<file path="config.mk">
export PLATFORM = ihp-sg13g2
export DESIGN_NAME = baud_tick_gen
export DESIGN_NICKNAME = d
export VERILOG_FILES = /design/src/rtl/baud_tick_gen.sv
export SDC_FILE = /design/constraint.sdc
export NUM_CORES = 1
export LEC_CHECK = 0
export BUFFER_PORTS_ARGS = -buffer_cell sg13g2_buf_2
export CAP_MARGIN = 20
export CELL_PAD_IN_SITES_DETAIL_PLACEMENT = 1
export CELL_PAD_IN_SITES_GLOBAL_PLACEMENT = 1
export CORE_MARGIN = 25
export CORE_UTILIZATION = 45
export DETAILED_ROUTE_END_ITERATION = 6
export GPL_ROUTABILITY_DRIVEN = 0
export HOLD_SLACK_MARGIN = 0.1
export PLACE_DENSITY = 0.92
export RECOVER_POWER = 100
export SYNTH_ARGS = -nofsm -noshare
export SYNTH_HDL_FRONTEND = slang
export SYNTH_SLANG_ARGS = --single-unit
</file>
<file path="constraint.sdc">
create_clock -name clk -period 1.9 [get_ports clk]
set_input_delay 0.57 -clock clk [delete_from_list [all_inputs] [get_ports clk]]
set_output_delay 0.57 -clock clk [all_outputs]
set_load 0.05 [all_outputs]
</file>
<file path="src/rtl/baud_tick_gen.sv">
// ----------------------------------------------------------------------------
// baud_tick_gen
//   Programmable UART timing generator. Divides clk by a runtime divisor to
//   produce an oversample tick, then divides that by OVERSAMPLE to produce a
//   mid-bit sample strobe, a bit-rate tick and a 50% duty bit-rate square wave.
//
// Ports
//   clk        in   system clock
//   rst        in   synchronous active-high reset
//   en         in   count enable; counters and clkdiv hold while low
//   div_load   in   load div_value (0 clamps to 1), clears bit phase
//   div_value  in   new divisor, clk cycles per oversample tick
//   resync     in   clear bit phase (RX start-bit edge)
//   os_tick    out  1-cycle pulse every div_q enabled cycles
//   mid_tick   out  1-cycle pulse at the mid-bit oversample point
//   bit_tick   out  1-cycle pulse once per bit period
//   clkdiv     out  bit-rate square wave, high for the second half-bit
//   div_q      out  current divisor register
// ----------------------------------------------------------------------------
module baud_tick_gen #(
    parameter int CLK_FREQ   = 100000000,
    parameter int BAUD       = 9600,
    parameter int OVERSAMPLE = 16,
    parameter int DIV_WIDTH  = 16
) (
    input  logic                 clk,
    input  logic                 rst,
    input  logic                 en,
    input  logic                 div_load,
    input  logic [DIV_WIDTH-1:0] div_value,
    input  logic                 resync,
    output logic                 os_tick,
    output logic                 mid_tick,
    output logic                 bit_tick,
    output logic                 clkdiv,
    output logic [DIV_WIDTH-1:0] div_q
);

    localparam longint DEFAULT_DIV =
        (longint'(CLK_FREQ) + longint'(BAUD) * OVERSAMPLE / 2) /
        (longint'(BAUD) * OVERSAMPLE);
    localparam int IDX_W = (OVERSAMPLE > 2) ? $clog2(OVERSAMPLE) : 1;
    localparam logic [IDX_W-1:0]     IDX_LAST = IDX_W'(OVERSAMPLE - 1);
    localparam logic [IDX_W-1:0]     IDX_MID  = IDX_W'(OVERSAMPLE / 2 - 1);
    localparam logic [DIV_WIDTH-1:0] DIV_RST  = DIV_WIDTH'(DEFAULT_DIV);
    localparam logic [DIV_WIDTH-1:0] DIV_ONE  = DIV_WIDTH'(1);

    generate
        if (DEFAULT_DIV == 0 || DEFAULT_DIV >= (longint'(1) << DIV_WIDTH)) begin : g_bad_div
            $error("baud_tick_gen: DEFAULT_DIV is 0 or does not fit DIV_WIDTH");
        end
        if (OVERSAMPLE < 2 || (OVERSAMPLE % 2) != 0) begin : g_bad_os
            $error("baud_tick_gen: OVERSAMPLE must be even and >= 2");
        end
    endgenerate

    logic [DIV_WIDTH-1:0] div_reg_q, div_reg_d;
    logic [DIV_WIDTH-1:0] os_cnt_q,  os_cnt_d;
    logic [IDX_W-1:0]     os_idx_q,  os_idx_d;
    logic                 os_tick_q, os_tick_d;
    logic                 mid_tick_q, mid_tick_d;
    logic                 bit_tick_q, bit_tick_d;
    logic                 clkdiv_q,  clkdiv_d;

    always_comb begin
        div_reg_d  = div_reg_q;
        os_cnt_d   = os_cnt_q;
        os_idx_d   = os_idx_q;
        clkdiv_d   = clkdiv_q;
        os_tick_d  = 1'b0;
        mid_tick_d = 1'b0;
        bit_tick_d = 1'b0;

        if (div_load || resync) begin
            // Phase restart; a load also swaps the divisor, which takes
            // effect from the first counting cycle after this one.
            os_cnt_d = '0;
            os_idx_d = '0;
            clkdiv_d = 1'b0;
            if (div_load)
                div_reg_d = (div_value == '0) ? DIV_ONE : div_value;
        end else if (en) begin
            if (os_cnt_q == div_reg_q - DIV_ONE) begin
                os_cnt_d  = '0;
                os_tick_d = 1'b1;
                os_idx_d  = (os_idx_q == IDX_LAST) ? '0 : os_idx_q + IDX_W'(1);
                if (os_idx_q == IDX_MID) begin
                    mid_tick_d = 1'b1;
                    clkdiv_d   = 1'b1;
                end
                if (os_idx_q == IDX_LAST) begin
                    bit_tick_d = 1'b1;
                    clkdiv_d   = 1'b0;
                end
            end else begin
                os_cnt_d = os_cnt_q + DIV_ONE;
            end
        end
    end

    always_ff @(posedge clk) begin
        if (rst) begin
            div_reg_q  <= DIV_RST;
            os_cnt_q   <= '0;
            os_idx_q   <= '0;
            os_tick_q  <= 1'b0;
            mid_tick_q <= 1'b0;
            bit_tick_q <= 1'b0;
            clkdiv_q   <= 1'b0;
        end else begin
            div_reg_q  <= div_reg_d;
            os_cnt_q   <= os_cnt_d;
            os_idx_q   <= os_idx_d;
            os_tick_q  <= os_tick_d;
            mid_tick_q <= mid_tick_d;
            bit_tick_q <= bit_tick_d;
            clkdiv_q   <= clkdiv_d;
        end
    end

    assign os_tick  = os_tick_q;
    assign mid_tick = mid_tick_q;
    assign bit_tick = bit_tick_q;
    assign clkdiv   = clkdiv_q;
    assign div_q    = div_reg_q;

endmodule

</file>
; ---- Yosys cells after proc, flatten, opt, wreduce, memory -nomap -nowiden
; Cells that the tools add are included.
[totals]
ff_bits = 40
in_bits = 21
elab_cells = 32
[classes]
n_addsub = 3
n_eq_ne = 3
muxes = 8
n_bitwise = 2
n_reduce_logical = 9
[ops]
columns = operator, count
row1 = 16-bit two-way mux, 2
row2 = "16-bit by 1-bit adder with 16-bit output, second input constant", 1
row3 = 16-bit equality test, 1
row4 = 16-bit logical NOT, 1
row5 = "16-bit by 1-bit subtractor with 16-bit output, second input constant", 1
row6 = 1-bit two-way mux, 5
row7 = "4-bit by 1-bit adder with 4-bit output, second input constant", 1
row8 = "4-bit by 3-bit equality test with 1-bit output, second input constant", 1
row9 = "4-bit equality test, second input constant", 1
row10 = 4-bit two-way mux, 1
row11 = 2-bit AND reduction, 2
row12 = 4-bit OR reduction, 1
row13 = 3-bit AND reduction, 1
row14 = 3-bit OR reduction, 1
row15 = 1-bit NOT, 2
row16 = 2-bit nonzero test, 1
row17 = 2-bit OR reduction, 1
row18 = 1-bit logical OR, 1

; ---- Depth between registers and ports, before layout
; Gate-level depths: netlist of run 1.
[logic_depth]
depth_word = 4
ltp_mapped = 10
ltp_nobuf = 7

; ---- Least setup slack after synthesis of run 1
; OpenSTA, ideal clock, no wires.
[synth_path]
path_type = input to register
startpoint = in en
endpoint = reg os_cnt_q[15]
arrival_ns = 1.625
required_ns = 1.779
slack_ns = 0.154
cell_stages = 7
path_cell_list = and4_1 -> nand4_1 -> nor3_1 -> and4_1 -> nand3_1 -> xor2_1 -> nor2_1
[synth_rtl]
columns = element, line
row1 = "start, declared", 28  ; input logic en,
row2 = "end signal, assigned", 112  ; os_cnt_q <= os_cnt_d;
row3 = "end, declared", 58  ; logic [DIV_WIDTH-1:0] os_cnt_q, os_cnt_d;

; ---- Final worst setup path of run 1
[layout_path]
startpoint = reg div_reg_q[2], in the netlist div_q[2]
endpoint = reg os_cnt_q[15]
[layout_between]
elab_chain_len = 3
[layout_lines]
columns = element, line
row1 = "start, declared", 57  ; logic [DIV_WIDTH-1:0] div_reg_q, div_reg_d;
row2 = "start signal, assigned", 111  ; div_reg_q <= div_reg_d;
row3 = 16-bit by 1-bit subtractor with 16-bit output, 83  ; if (os_cnt_q == div_reg_q - DIV_ONE) begin
row4 = 16-bit equality test, 83
row5 = 16-bit two-way mux, 83
; Every way passes these cells.
; A chain may end at the register's enable or synchronous reset.

==> results of run 1 <==
-- tightest hold or removal path: cells and delay by family, from the launching register on --
kind            cells  cell delay, ps
compound gates      1              50
buf+inv             1              30
flops               1             180
-- state kept, by name (all words and copies together), names as in the netlist --
signal / flops
os_idx_q: 4
bit_tick: 1
clkdiv: 1
os_cnt_q: 16
os_tick: 1
div_q: 16
mid_tick: 1
-- synth_stat cells, drive strengths merged --
cell    number  area (um^2)
a21oi       17        154.2
a221oi       2        29.03
a22oi        2        21.70
and2         7        63.50
and4         3        43.55
buf         11        134.3
dfrbpq      40         1960
inv         11        59.88
mux2         4        74.39
nand2       23        166.9
nand2b      18        163.3
nand3       11        99.79
nand3b       7        88.91
nand4       10        108.9
nor2        21        188.7
nor2b        2        18.14
nor3        11        107.0
nor4         9        119.8
o21ai       12        108.9
or2          5        45.36
or3          6        78.02
tiehi        1        7.258
xnor2       14        203.2
xor2        14        203.2
-- routing by layer --
metal,track usage (%),vias up,share of wire (%)
Metal1,-,1095,-
Metal2,16.23,915,59
Metal3,8.166,18,40
Metal4,0,0,0.79
Metal5,0,-,0
-- timing repair --
action | in CTS | in global routing
gates resized for setup | 0 | 4
setup endpoints to repair | 0 | 22
setup buffers | 0 | 6
-- power groups by stage --
stage	Sequential, mW	Clock [mW]	Combinational (mW)
floorplan	1.21	0	0.0766
global placement	1.18	0	0.151
detailed placement	1.18	0	0.156
CTS	1.16	0.377	0.157
global route	1.16	0.415	0.170
finish	1.16	0.359	0.154
-- layout make-up --
class	count	area (um^2)	area share (%)
tie	40	290.3	5.764
sequential	40	1960	38.90
timing repair buffer	64	509.8	10.12
clock buffer	9	130.6	2.594
multi-input combinational	198	2087	41.43
inverter	11	59.88	1.189
-- kinds of logic (layout without fill, tap and decap cells) --
family	Yosys count	count (layout)	share of synthesized area (%)
xor+xnor	28	28	9.569
buf+inv	22	84	4.571
flops	40	40	46.13
other cells	1	40	0.1709
simple gates	133	133	30.41
compound gates	33	33	7.388
mux	4	4	1.751
-- per-stage QoR --
step	instance area, um^2	utilization [%]
2_1_floorplan	4531	-
3_3_place_gp	4892	53.65
3_5_place_dp	4892	53.65
4_1_cts	5022	55.08
5_1_grt	5037	55.24
6_report	5037	55.24
-- final timing paths --
check	start	to	cells past startpoint
worst min register to register	clkdiv	clkdiv	2
worst max register to register	div_q[2]	os_cnt_q[15]	11
worst min-delay path	clkdiv	clkdiv	2
worst max-delay path	div_q[2]	os_cnt_q[15]	11
==> impl_metrics.py, run 1 <==
metrics = {
    "worst_setup_path": {
        "path_cells": "nor3_2 > buf_1 > nand3_1 > buf_4 > xnor2_1 > nor4_2 > nand4_1 > buf_1 > o21ai_1 > buf_2 > nor2_1",
        "endpoint_kind": "flop",
        "crit_path_start_kind": "flop",
        "cpPeakStageDelay_ps": 230,
        "path_common_cell": "buf_1",
        "critical_path_class": "reg2reg",
        "reg2reg_setup_slack_ps": 140,
        "crit_buf_inv": 4,
        "critPathTopFamily": "simple AND/OR/NAND/NOR gates",
        "cp.required_ps": 2010,
        "path_max_fanout": 8,
        "worst_ep_arrival_time_ps": 1870,
        "critPathSlowestCell": "dfrbpq_1",
    },
    "sta": {
        "tns_ps": 0,
        "relSlewSlack_pct": 89.47,
        "drv_slew": 0,
        "min_period_ps": 1759,
        "worst_pin_slew_ps": 264.1,
        "whs_ps": 285.1,
        "hold_viol": 0,
        "fin_crit_sh_pct": 92.60,
        "drv_fanout": 0,
        "worst_slack_ps": 140.7,
        "fmax_mhz": 568.4,
        "fin_skew_ps": 4.387,
        "setup_viol": 0,
    },
    "routing": {
        "dr.pass1.iters": 4,
        "metal2_length_mm": 5.230,
        "dr_wl_metal4_um": 70,
        "totalWireLength_mm": 8.810,
        "vias_per_cell": 5.602,
        "wl_per_cell_um": 24.34,
        "antenna_left": 0,
        "drt_iter0_drc": 127,
        "wl_metal3_mm": 3.509,
        "num_vias": 2028,
        "route.detailed.drc": 0,
    },
    "synthesis": {
        "synth_cell_types": 32,
        "yosysWarningCount": 1,
        "syn_area_per_cell_um2": 16.27,
        "synth_cells": 261,
        "synth.cell_area_mm2": 0.004248,
        "ys_seq_area_share_pct": 46.13,
        "synth-seq-cells": 40,
    },
    "power_and_ir_drop": {
        "pwr-share-comb_pct": 9.2,
        "leakage_nw": 233.2,
        "p_sw_share_pct": 18.00,
        "finalPower_mw": 1.678,
        "p_clk_share_pct": 21.4,
        "ir_worst_vdd_mv": 4.381,
        "p_per_area_mw_per_mm2": 333.1,
        "p_int_mw": 1.376,
        "seqPwrFrac_pct": 69.4,
        "power_switching_mw": 0.3019,
    },
    "global_routing": {
        "gr-usage-all-layers_pct": 5.857,
        "overflow": 0,
        "grt_pass1_vias": 2168,
        "grt_pass1_wl_mm": 14.23,
        "antenna_found_initial": 0,
        "grt_max_degree": 9,
    },
    "clock_tree": {
        "cts_tree": "built",
        "clk_latency_ps": 230,
        "htreeDepth": 3,
        "cts_sinks": 40,
        "holdBufCountCts": 0,
        "root_buffer": "buf_4",
        "cts_max_path_buffers": 2,
        "clkTransAtPathRegs_ps": 40,
        "numCtsBuffers": 9,
    },
    "floorplan": {
        "core_area_mm2": 0.009117,
        "rows": 25,
        "fp.dieH_um": 147.2,
        "io_pins": 41,
        "dieArea_mm2": 0.02165,
        "num_tap_cells": 0,
        "start_util_pct": 46.59,
        "fp.dieW_um": 147.2,
    },
    "cells_and_area": {
        "num_antenna_cells": 0,
        "nNetsFinal": 385,
        "fillCellCount": 655,
        "syn2layout_area_growth_pct": 18.58,
        "drive_gt1_share_pct": 12.71,
        "finalNonFillerCells": 362,
        "final_cell_mix": "42 x buf_1, 40 x dfrbpq_1, 40 x tiehi, 23 x nand2_1, 21 x buf_2",
        "final_common_cell": "buf_1",
    },
    "placed_design": {
        "numPortBuffers": 40,
        "dp_hpwl_mm": 7.147,
        "dpl.cell_count": 347,
        "place_ws_ps": 20.09,
    },
    "hold_path": {
        "hold_path_class": "reg2reg",
    },
    "status": {
        "status": "finished, final reports clean",
    },
    "run": {
        "drv_cap": 0,
    },
}
(Power assumes the default switching activity.)
==> run 2: changes to the inputs <==
--- a/config.mk
+++ b/config.mk
@@ -5,9 +5,10 @@
 export SDC_FILE = /design/constraint.sdc
 export NUM_CORES = 1
 export LEC_CHECK = 0
+export ABC_CLOCK_PERIOD_IN_PS = 1900
 export BUFFER_PORTS_ARGS = -buffer_cell sg13g2_buf_2
 export CAP_MARGIN = 20
-export CELL_PAD_IN_SITES_DETAIL_PLACEMENT = 1
+export CELL_PAD_IN_SITES_DETAIL_PLACEMENT = 0
 export CELL_PAD_IN_SITES_GLOBAL_PLACEMENT = 1
 export CORE_MARGIN = 25
 export CORE_UTILIZATION = 45
==> run 2 against run 1 <==
Compared with the run above: worst setup slack better by 11 ps; cell area down 0.54%; total power down 0.79%; die area unchanged; non-clock buffer count down 3; combinational power down 3%; maximum frequency up 0.64%; first-iteration DRC count down 17%; flip-flop and latch count unchanged; highest routed layer unchanged.
==> impl_metrics.py, run 2 (synthesized netlist as in run 1, its figures left out) <==
metrics = {
    "placed_design": {
        "numPortBuffers": 40,
        "dp_hpwl_mm": 6.328,
    },
    "worst_setup_path": {
        "crit_start": "div_q[6]",
        "endpoint_kind": "flop",
        "timing.rr.start": "div_q[6]",
        "cp.required_ps": 2000,
        "reg2reg_setup_slack_ps": 150,
        "rr_endpoint": "os_cnt_q[15]",
        "worst_ep_arrival_time_ps": 1850,
        "reg2regPathDepth": 9,
        "crit_path_start_kind": "flop",
        "critical_path_class": "reg2reg",
        "path_max_fanout": 8,
    },
    "routing": {
        "route.detailed.drc": 0,
        "wl_per_cell_um": 21.43,
        "num_vias": 1954,
        "totalWireLength_mm": 7.692,
        "drt_iter0_drc": 106,
        "metal2_length_mm": 4.385,
        "wl_metal3_mm": 3.188,
        "dr_wl_metal4_um": 118,
        "vias_per_cell": 5.443,
        "antenna_left": 0,
        "dr.pass1.iters": 4,
    },
    "sta": {
        "whs_ps": 288.0,
        "min_period_ps": 1748,
        "fin_crit_sh_pct": 92.00,
        "drv_fanout": 0,
        "fmax_mhz": 572.1,
        "setup_viol": 0,
        "relSlewSlack_pct": 89.56,
        "tns_ps": 0,
        "rsz0062_at_grt": "no",
        "drv_slew": 0,
        "hold_viol": 0,
        "worst_pin_slew_ps": 261.7,
        "fin_skew_ps": 2.550,
    },
    "clock_tree": {
        "clkTransAtPathRegs_ps": 40,
        "htreeDepth": 3,
        "cts_tree": "built",
        "cts_sinks": 40,
        "holdBufCountCts": 0,
        "cts_max_path_buffers": 2,
        "clk_latency_ps": 220,
        "numCtsBuffers": 9,
        "root_buffer": "buf_4",
    },
    "global_routing": {
        "antenna_found_initial": 0,
        "grtUsagemetal4_pct": 0.1273,
        "gr-usage-all-layers_pct": 5.173,
        "grt_max_degree": 9,
        "grt_util_metal2_pct": 13.96,
        "grt_pass1_vias": 1984,
        "grt_pass1_wl_mm": 12.54,
        "gr-max-usage-layer": "Metal2",
        "grtUsagemetal3_pct": 7.403,
        "overflow": 0,
    },
    "hold_path": {
        "worstHoldStart": "clkdiv",
        "hold_path_class": "reg2reg",
        "min_path_cells": 2,
        "whs_endpoint": "clkdiv",
    },
    "cells_and_area": {
        "nNetsFinal": 382,
        "fillCellCount": 559,
        "final_common_cell": "buf_1",
        "num_antenna_cells": 0,
        "drive_gt1_share_pct": 11.98,
        "final_cell_mix": "42 x buf_1, 40 x dfrbpq_1, 40 x tiehi, 23 x nand2_1",
        "syn2layout_area_growth_pct": 17.94,
    },
    "power_and_ir_drop": {
        "ir_worst_vdd_mv": 3.971,
        "leakage_nw": 265.2,
        "p_per_area_mw_per_mm2": 332.3,
    },
    "floorplan": {
        "io_pins": 41,
        "dieArea_mm2": 0.02165,
        "start_util_pct": 46.59,
        "core_area_mm2": 0.009117,
        "fp.dieH_um": 147.2,
        "fp.dieW_um": 147.2,
        "num_tap_cells": 0,
        "rows": 25,
    },
    "run": {
        "drv_cap": 0,
    },
    "status": {
        "status": "finished, final reports clean",
    },
}
run 2: per-layer routing:
| layer | up-vias | share of wire (%) |
|---|---|---|
| Metal5 | - | 0 |
| Metal4 | 0 | 1.5 |
| Metal3 | 27 | 41 |
| Metal2 | 839 | 57 |
| Metal1 | 1088 | - |
run 2: how the worst max path moves through the flow:
stage	to	slack, ps	cells after the start
finish	os_cnt_q[15]	150	9
global route	os_cnt_q[15]	0.4	9
CTS	bit_tick	100	9
detailed placement	os_cnt_q[15]	40	8
global placement	os_cnt_q[15]	70	8
floorplan	os_cnt_q[15]	150	7
run 2: metrics by stage:
step	cells	setup slack [ps]	cell area [um^2]	util [%]	total power [mW]
finish	359	151.9	5010	54.95	1.665
global route	359	0.3852	5010	54.95	1.734
detailed placement	347	44.19	4892	53.65	1.331
floorplan	300	153.7	4531	-	1.282
CTS	356	100.6	5022	55.08	1.687
global placement	347	67.17	4892	53.65	1.327
run 2: area by class of cell:
class / count / area [um^2] / area share [%]
Tie cell: 40 / 290.3 / 5.795
Clock buffer: 9 / 130.6 / 2.608
Sequential cell: 40 / 1960 / 39.12
Inverter: 11 / 59.88 / 1.195
Timing Repair Buffer: 61 / 482.6 / 9.634
Multi-Input combinational cell: 198 / 2087 / 41.65
run 2: critical path, stage by stage, from the launching register on:
cell and delay [ps]:
dfrbpq_1 220, nor4_1 210, nand3_1 130, buf_4 110, nor4_1 160, or3_1 200, nand2_1 130, o21ai_1 140
buf_1 240, nor2_1 80
run 2: timing repair:
| item | in CTS | in global routing |
|---|---|---|
| resized for setup | 0 | 1 |
| setup buffers | 0 | 3 |
| setup endpoints to repair | 0 | 20 |
run 2: power breakdown:
group / switching [mW] / internal [mW]
clock network: 0.177 / 0.173
logic: 0.0971 / 0.0525
registers: 0.0148 / 1.15
total: 0.289 / 1.38
==> run 3: changes to the inputs <==
--- a/config.mk
+++ b/config.mk
@@ -5,7 +5,7 @@
 export SDC_FILE = /design/constraint.sdc
 export NUM_CORES = 1
 export LEC_CHECK = 0
-export ABC_CLOCK_PERIOD_IN_PS = 1900
+export ABC_CLOCK_PERIOD_IN_PS = 2150
 export BUFFER_PORTS_ARGS = -buffer_cell sg13g2_buf_2
 export CAP_MARGIN = 20
 export CELL_PAD_IN_SITES_DETAIL_PLACEMENT = 0
@@ -17,6 +17,7 @@
 export HOLD_SLACK_MARGIN = 0.1
 export PLACE_DENSITY = 0.92
 export RECOVER_POWER = 100
+export SLEW_MARGIN = 20
 export SYNTH_ARGS = -nofsm -noshare
 export SYNTH_HDL_FRONTEND = slang
 export SYNTH_SLANG_ARGS = --single-unit
==> constraint.sdc (replaced) <==
create_clock -name clk -period 2.15 [get_ports clk]
set_input_delay 0.645 -clock clk [delete_from_list [all_inputs] [get_ports clk]]
set_output_delay 0.645 -clock clk [all_outputs]
set_load 0.05 [all_outputs]
==> run 3 against run 2 <==
Compared with the run above: sequential share of layout area up 0.77 points; sequential power down 11%; worst setup slack improved by 150 ps; worst hold slack better by 1.2 ps; global-route usage decreased by 0.36 points; clock power decreased by 12%; clock skew rose by 2.7 ps; die area did not move; maximum frequency down 5.5%; register-to-register slack better by 150 ps; wire length is 5.0% lower; highest routed layer unchanged.
==> impl_metrics.py, run 3 (synthesized netlist as in run 1, its figures left out) <==
metrics = {
    "status": {
        "status": "finished, final reports clean",
    },
    "floorplan": {
        "start_util_pct": 46.59,
        "fp.dieW_um": 147.2,
        "io_pins": 41,
        "fp.dieH_um": 147.2,
        "rows": 25,
        "core_area_mm2": 0.009117,
        "num_tap_cells": 0,
        "dieArea_mm2": 0.02165,
    },
    "sta": {
        "relSlewSlack_pct": 90.06,
        "fin_skew_ps": 5.274,
        "worst_pin_slew_ps": 249.3,
        "worst_slack_ps": 300.1,
        "drv_slew": 0,
        "hold_viol": 0,
        "fmax_mhz": 540.6,
        "drv_fanout": 0,
        "rsz0062_at_grt": "no",
        "min_period_ps": 1850,
        "fin_crit_sh_pct": 86.04,
        "setup_viol": 0,
        "tns_ps": 0,
    },
    "cells_and_area": {
        "num_antenna_cells": 0,
        "multi_input_comb_area_mm2": 0.002054,
        "drive_gt1_share_pct": 10.26,
        "finalNonFillerCells": 351,
        "nNetsFinal": 374,
        "seq_area_mm2": 0.001960,
        "fin_area_mm2": 0.004913,
        "syn2layout_area_growth_pct": 15.68,
        "fillCellCount": 544,
        "final_cell_mix": "40 x dfrbpq_1, 40 x tiehi, 34 x buf_1, 23 x nand2_1, 19 x buf_2",
    },
    "hold_path": {
        "worstHoldStart": "clkdiv",
        "min_path_cells": 2,
        "whs_endpoint": "clkdiv",
        "hold_path_class": "reg2reg",
    },
    "global_routing": {
        "overflow": 0,
        "grt_pass1_vias": 1965,
        "grt_max_degree": 9,
        "gr-usage-all-layers_pct": 4.817,
        "antenna_found_initial": 0,
        "grt_pass1_wl_mm": 11.74,
    },
    "routing": {
        "num_vias": 1921,
        "drt_iter0_drc": 90,
        "dr_wl_metal4_um": 87,
        "totalWireLength_mm": 7.308,
        "antenna_left": 0,
        "metal2_length_mm": 4.033,
        "vias_per_cell": 5.473,
        "wl_metal3_mm": 3.187,
        "dr.pass1.iters": 4,
        "route.detailed.drc": 0,
        "wl_per_cell_um": 20.82,
    },
    "worst_setup_path": {
        "reg2regPathDepth": 8,
        "path_max_fanout": 8,
        "worst_ep_arrival_time_ps": 1960,
        "timing.rr.start": "div_q[5]",
        "endpoint_kind": "flop",
        "reg2reg_setup_slack_ps": 300,
        "cp.required_ps": 2260,
        "critical_path_class": "reg2reg",
        "crit_path_start_kind": "flop",
        "rr_endpoint": "os_cnt_q[4]",
    },
    "clock_tree": {
        "cts_tree": "built",
        "holdBufCountCts": 0,
        "clkTransAtPathRegs_ps": 40,
        "clk_latency_ps": 220,
        "htreeDepth": 3,
        "root_buffer": "buf_4",
        "numCtsBuffers": 9,
        "postCtsSetupRepairBufs": 0,
        "post_cts_resized": 0,
        "cts_sinks": 40,
        "cts_max_path_buffers": 2,
    },
    "power_and_ir_drop": {
        "leakage_nw": 273.1,
        "finalPower_mw": 1.466,
        "ir_worst_vdd_mv": 3.983,
        "p_per_area_mw_per_mm2": 298.4,
    },
    "placed_design": {
        "place_ws_ps": 152.9,
        "numPortBuffers": 40,
        "dpl.cell_count": 342,
        "dp_hpwl_mm": 5.970,
        "placed_cell_area_mm2": 0.004855,
    },
    "run": {
        "drv_cap": 0,
    },
}
run 3: cell types whose count changed in the layout (fill, tap and decap cells not counted), sizes merged:
cell	previous run	this run
buf	70	62
run 3: cell type report:
cell class              count  share of cell area, %
clock buffers               9                  2.659
multi-input cells         198                  41.80
tie cells                  40                  5.908
inverters                  11                  1.219
flip-flops and latches     40                  39.88
repair buffers             53                  8.530
run 3: metal layers:
layer | part of all wire [%] | vias to the layer above | GRT usage (%)
Metal3 | 44 | 20 | 7.565
Metal4 | 1.2 | 0 | 0
Metal5 | 0 | - | 0
Metal2 | 55 | 826 | 12.24
Metal1 | - | 1075 | -
run 3: worst max-delay path: stages (launching register included):
cell and delay (ps):
dfrbpq_1 240, nor4_1 220, nand3_1 240, nor4_1 190, or3_1 200, nand2_1 140
o21ai_1 240, buf_1 200, nor2_1 60
run 3: worst max path at each step:
| stage | from | endpoint | slack [ps] | cells after the start |
|---|---|---|---|---|
| 6_report | div_q[5] | os_cnt_q[4] | 300 | 8 |
| 5_1_grt | div_q[5] | os_cnt_q[2] | 110 | 8 |
| 4_1_cts | div_q[5] | os_cnt_q[15] | 270 | 8 |
| 3_5_place_dp | en | os_cnt_q[15] | 150 | 8 |
| 3_3_place_gp | en | os_cnt_q[15] | 190 | 8 |
| 2_1_floorplan | en | os_cnt_q[15] | 330 | 7 |
run 3: where the power goes:
part / switching (mW) / internal, mW / total, mW
combinational: 0.0810 / 0.0453 / 0.126
sequential: 0.0154 / 1.02 / 1.03
clock: 0.155 / 0.153 / 0.309
run 3: per-stage QoR:
stage | hold WS (ps) | utilization [%]
floorplan | 262.3 | -
global placement | 278.0 | 53.25
detailed placement | 283.3 | 53.25
CTS | 293.5 | 54.69
global route | 321.7 | 53.89
finish | 289.2 | 53.89
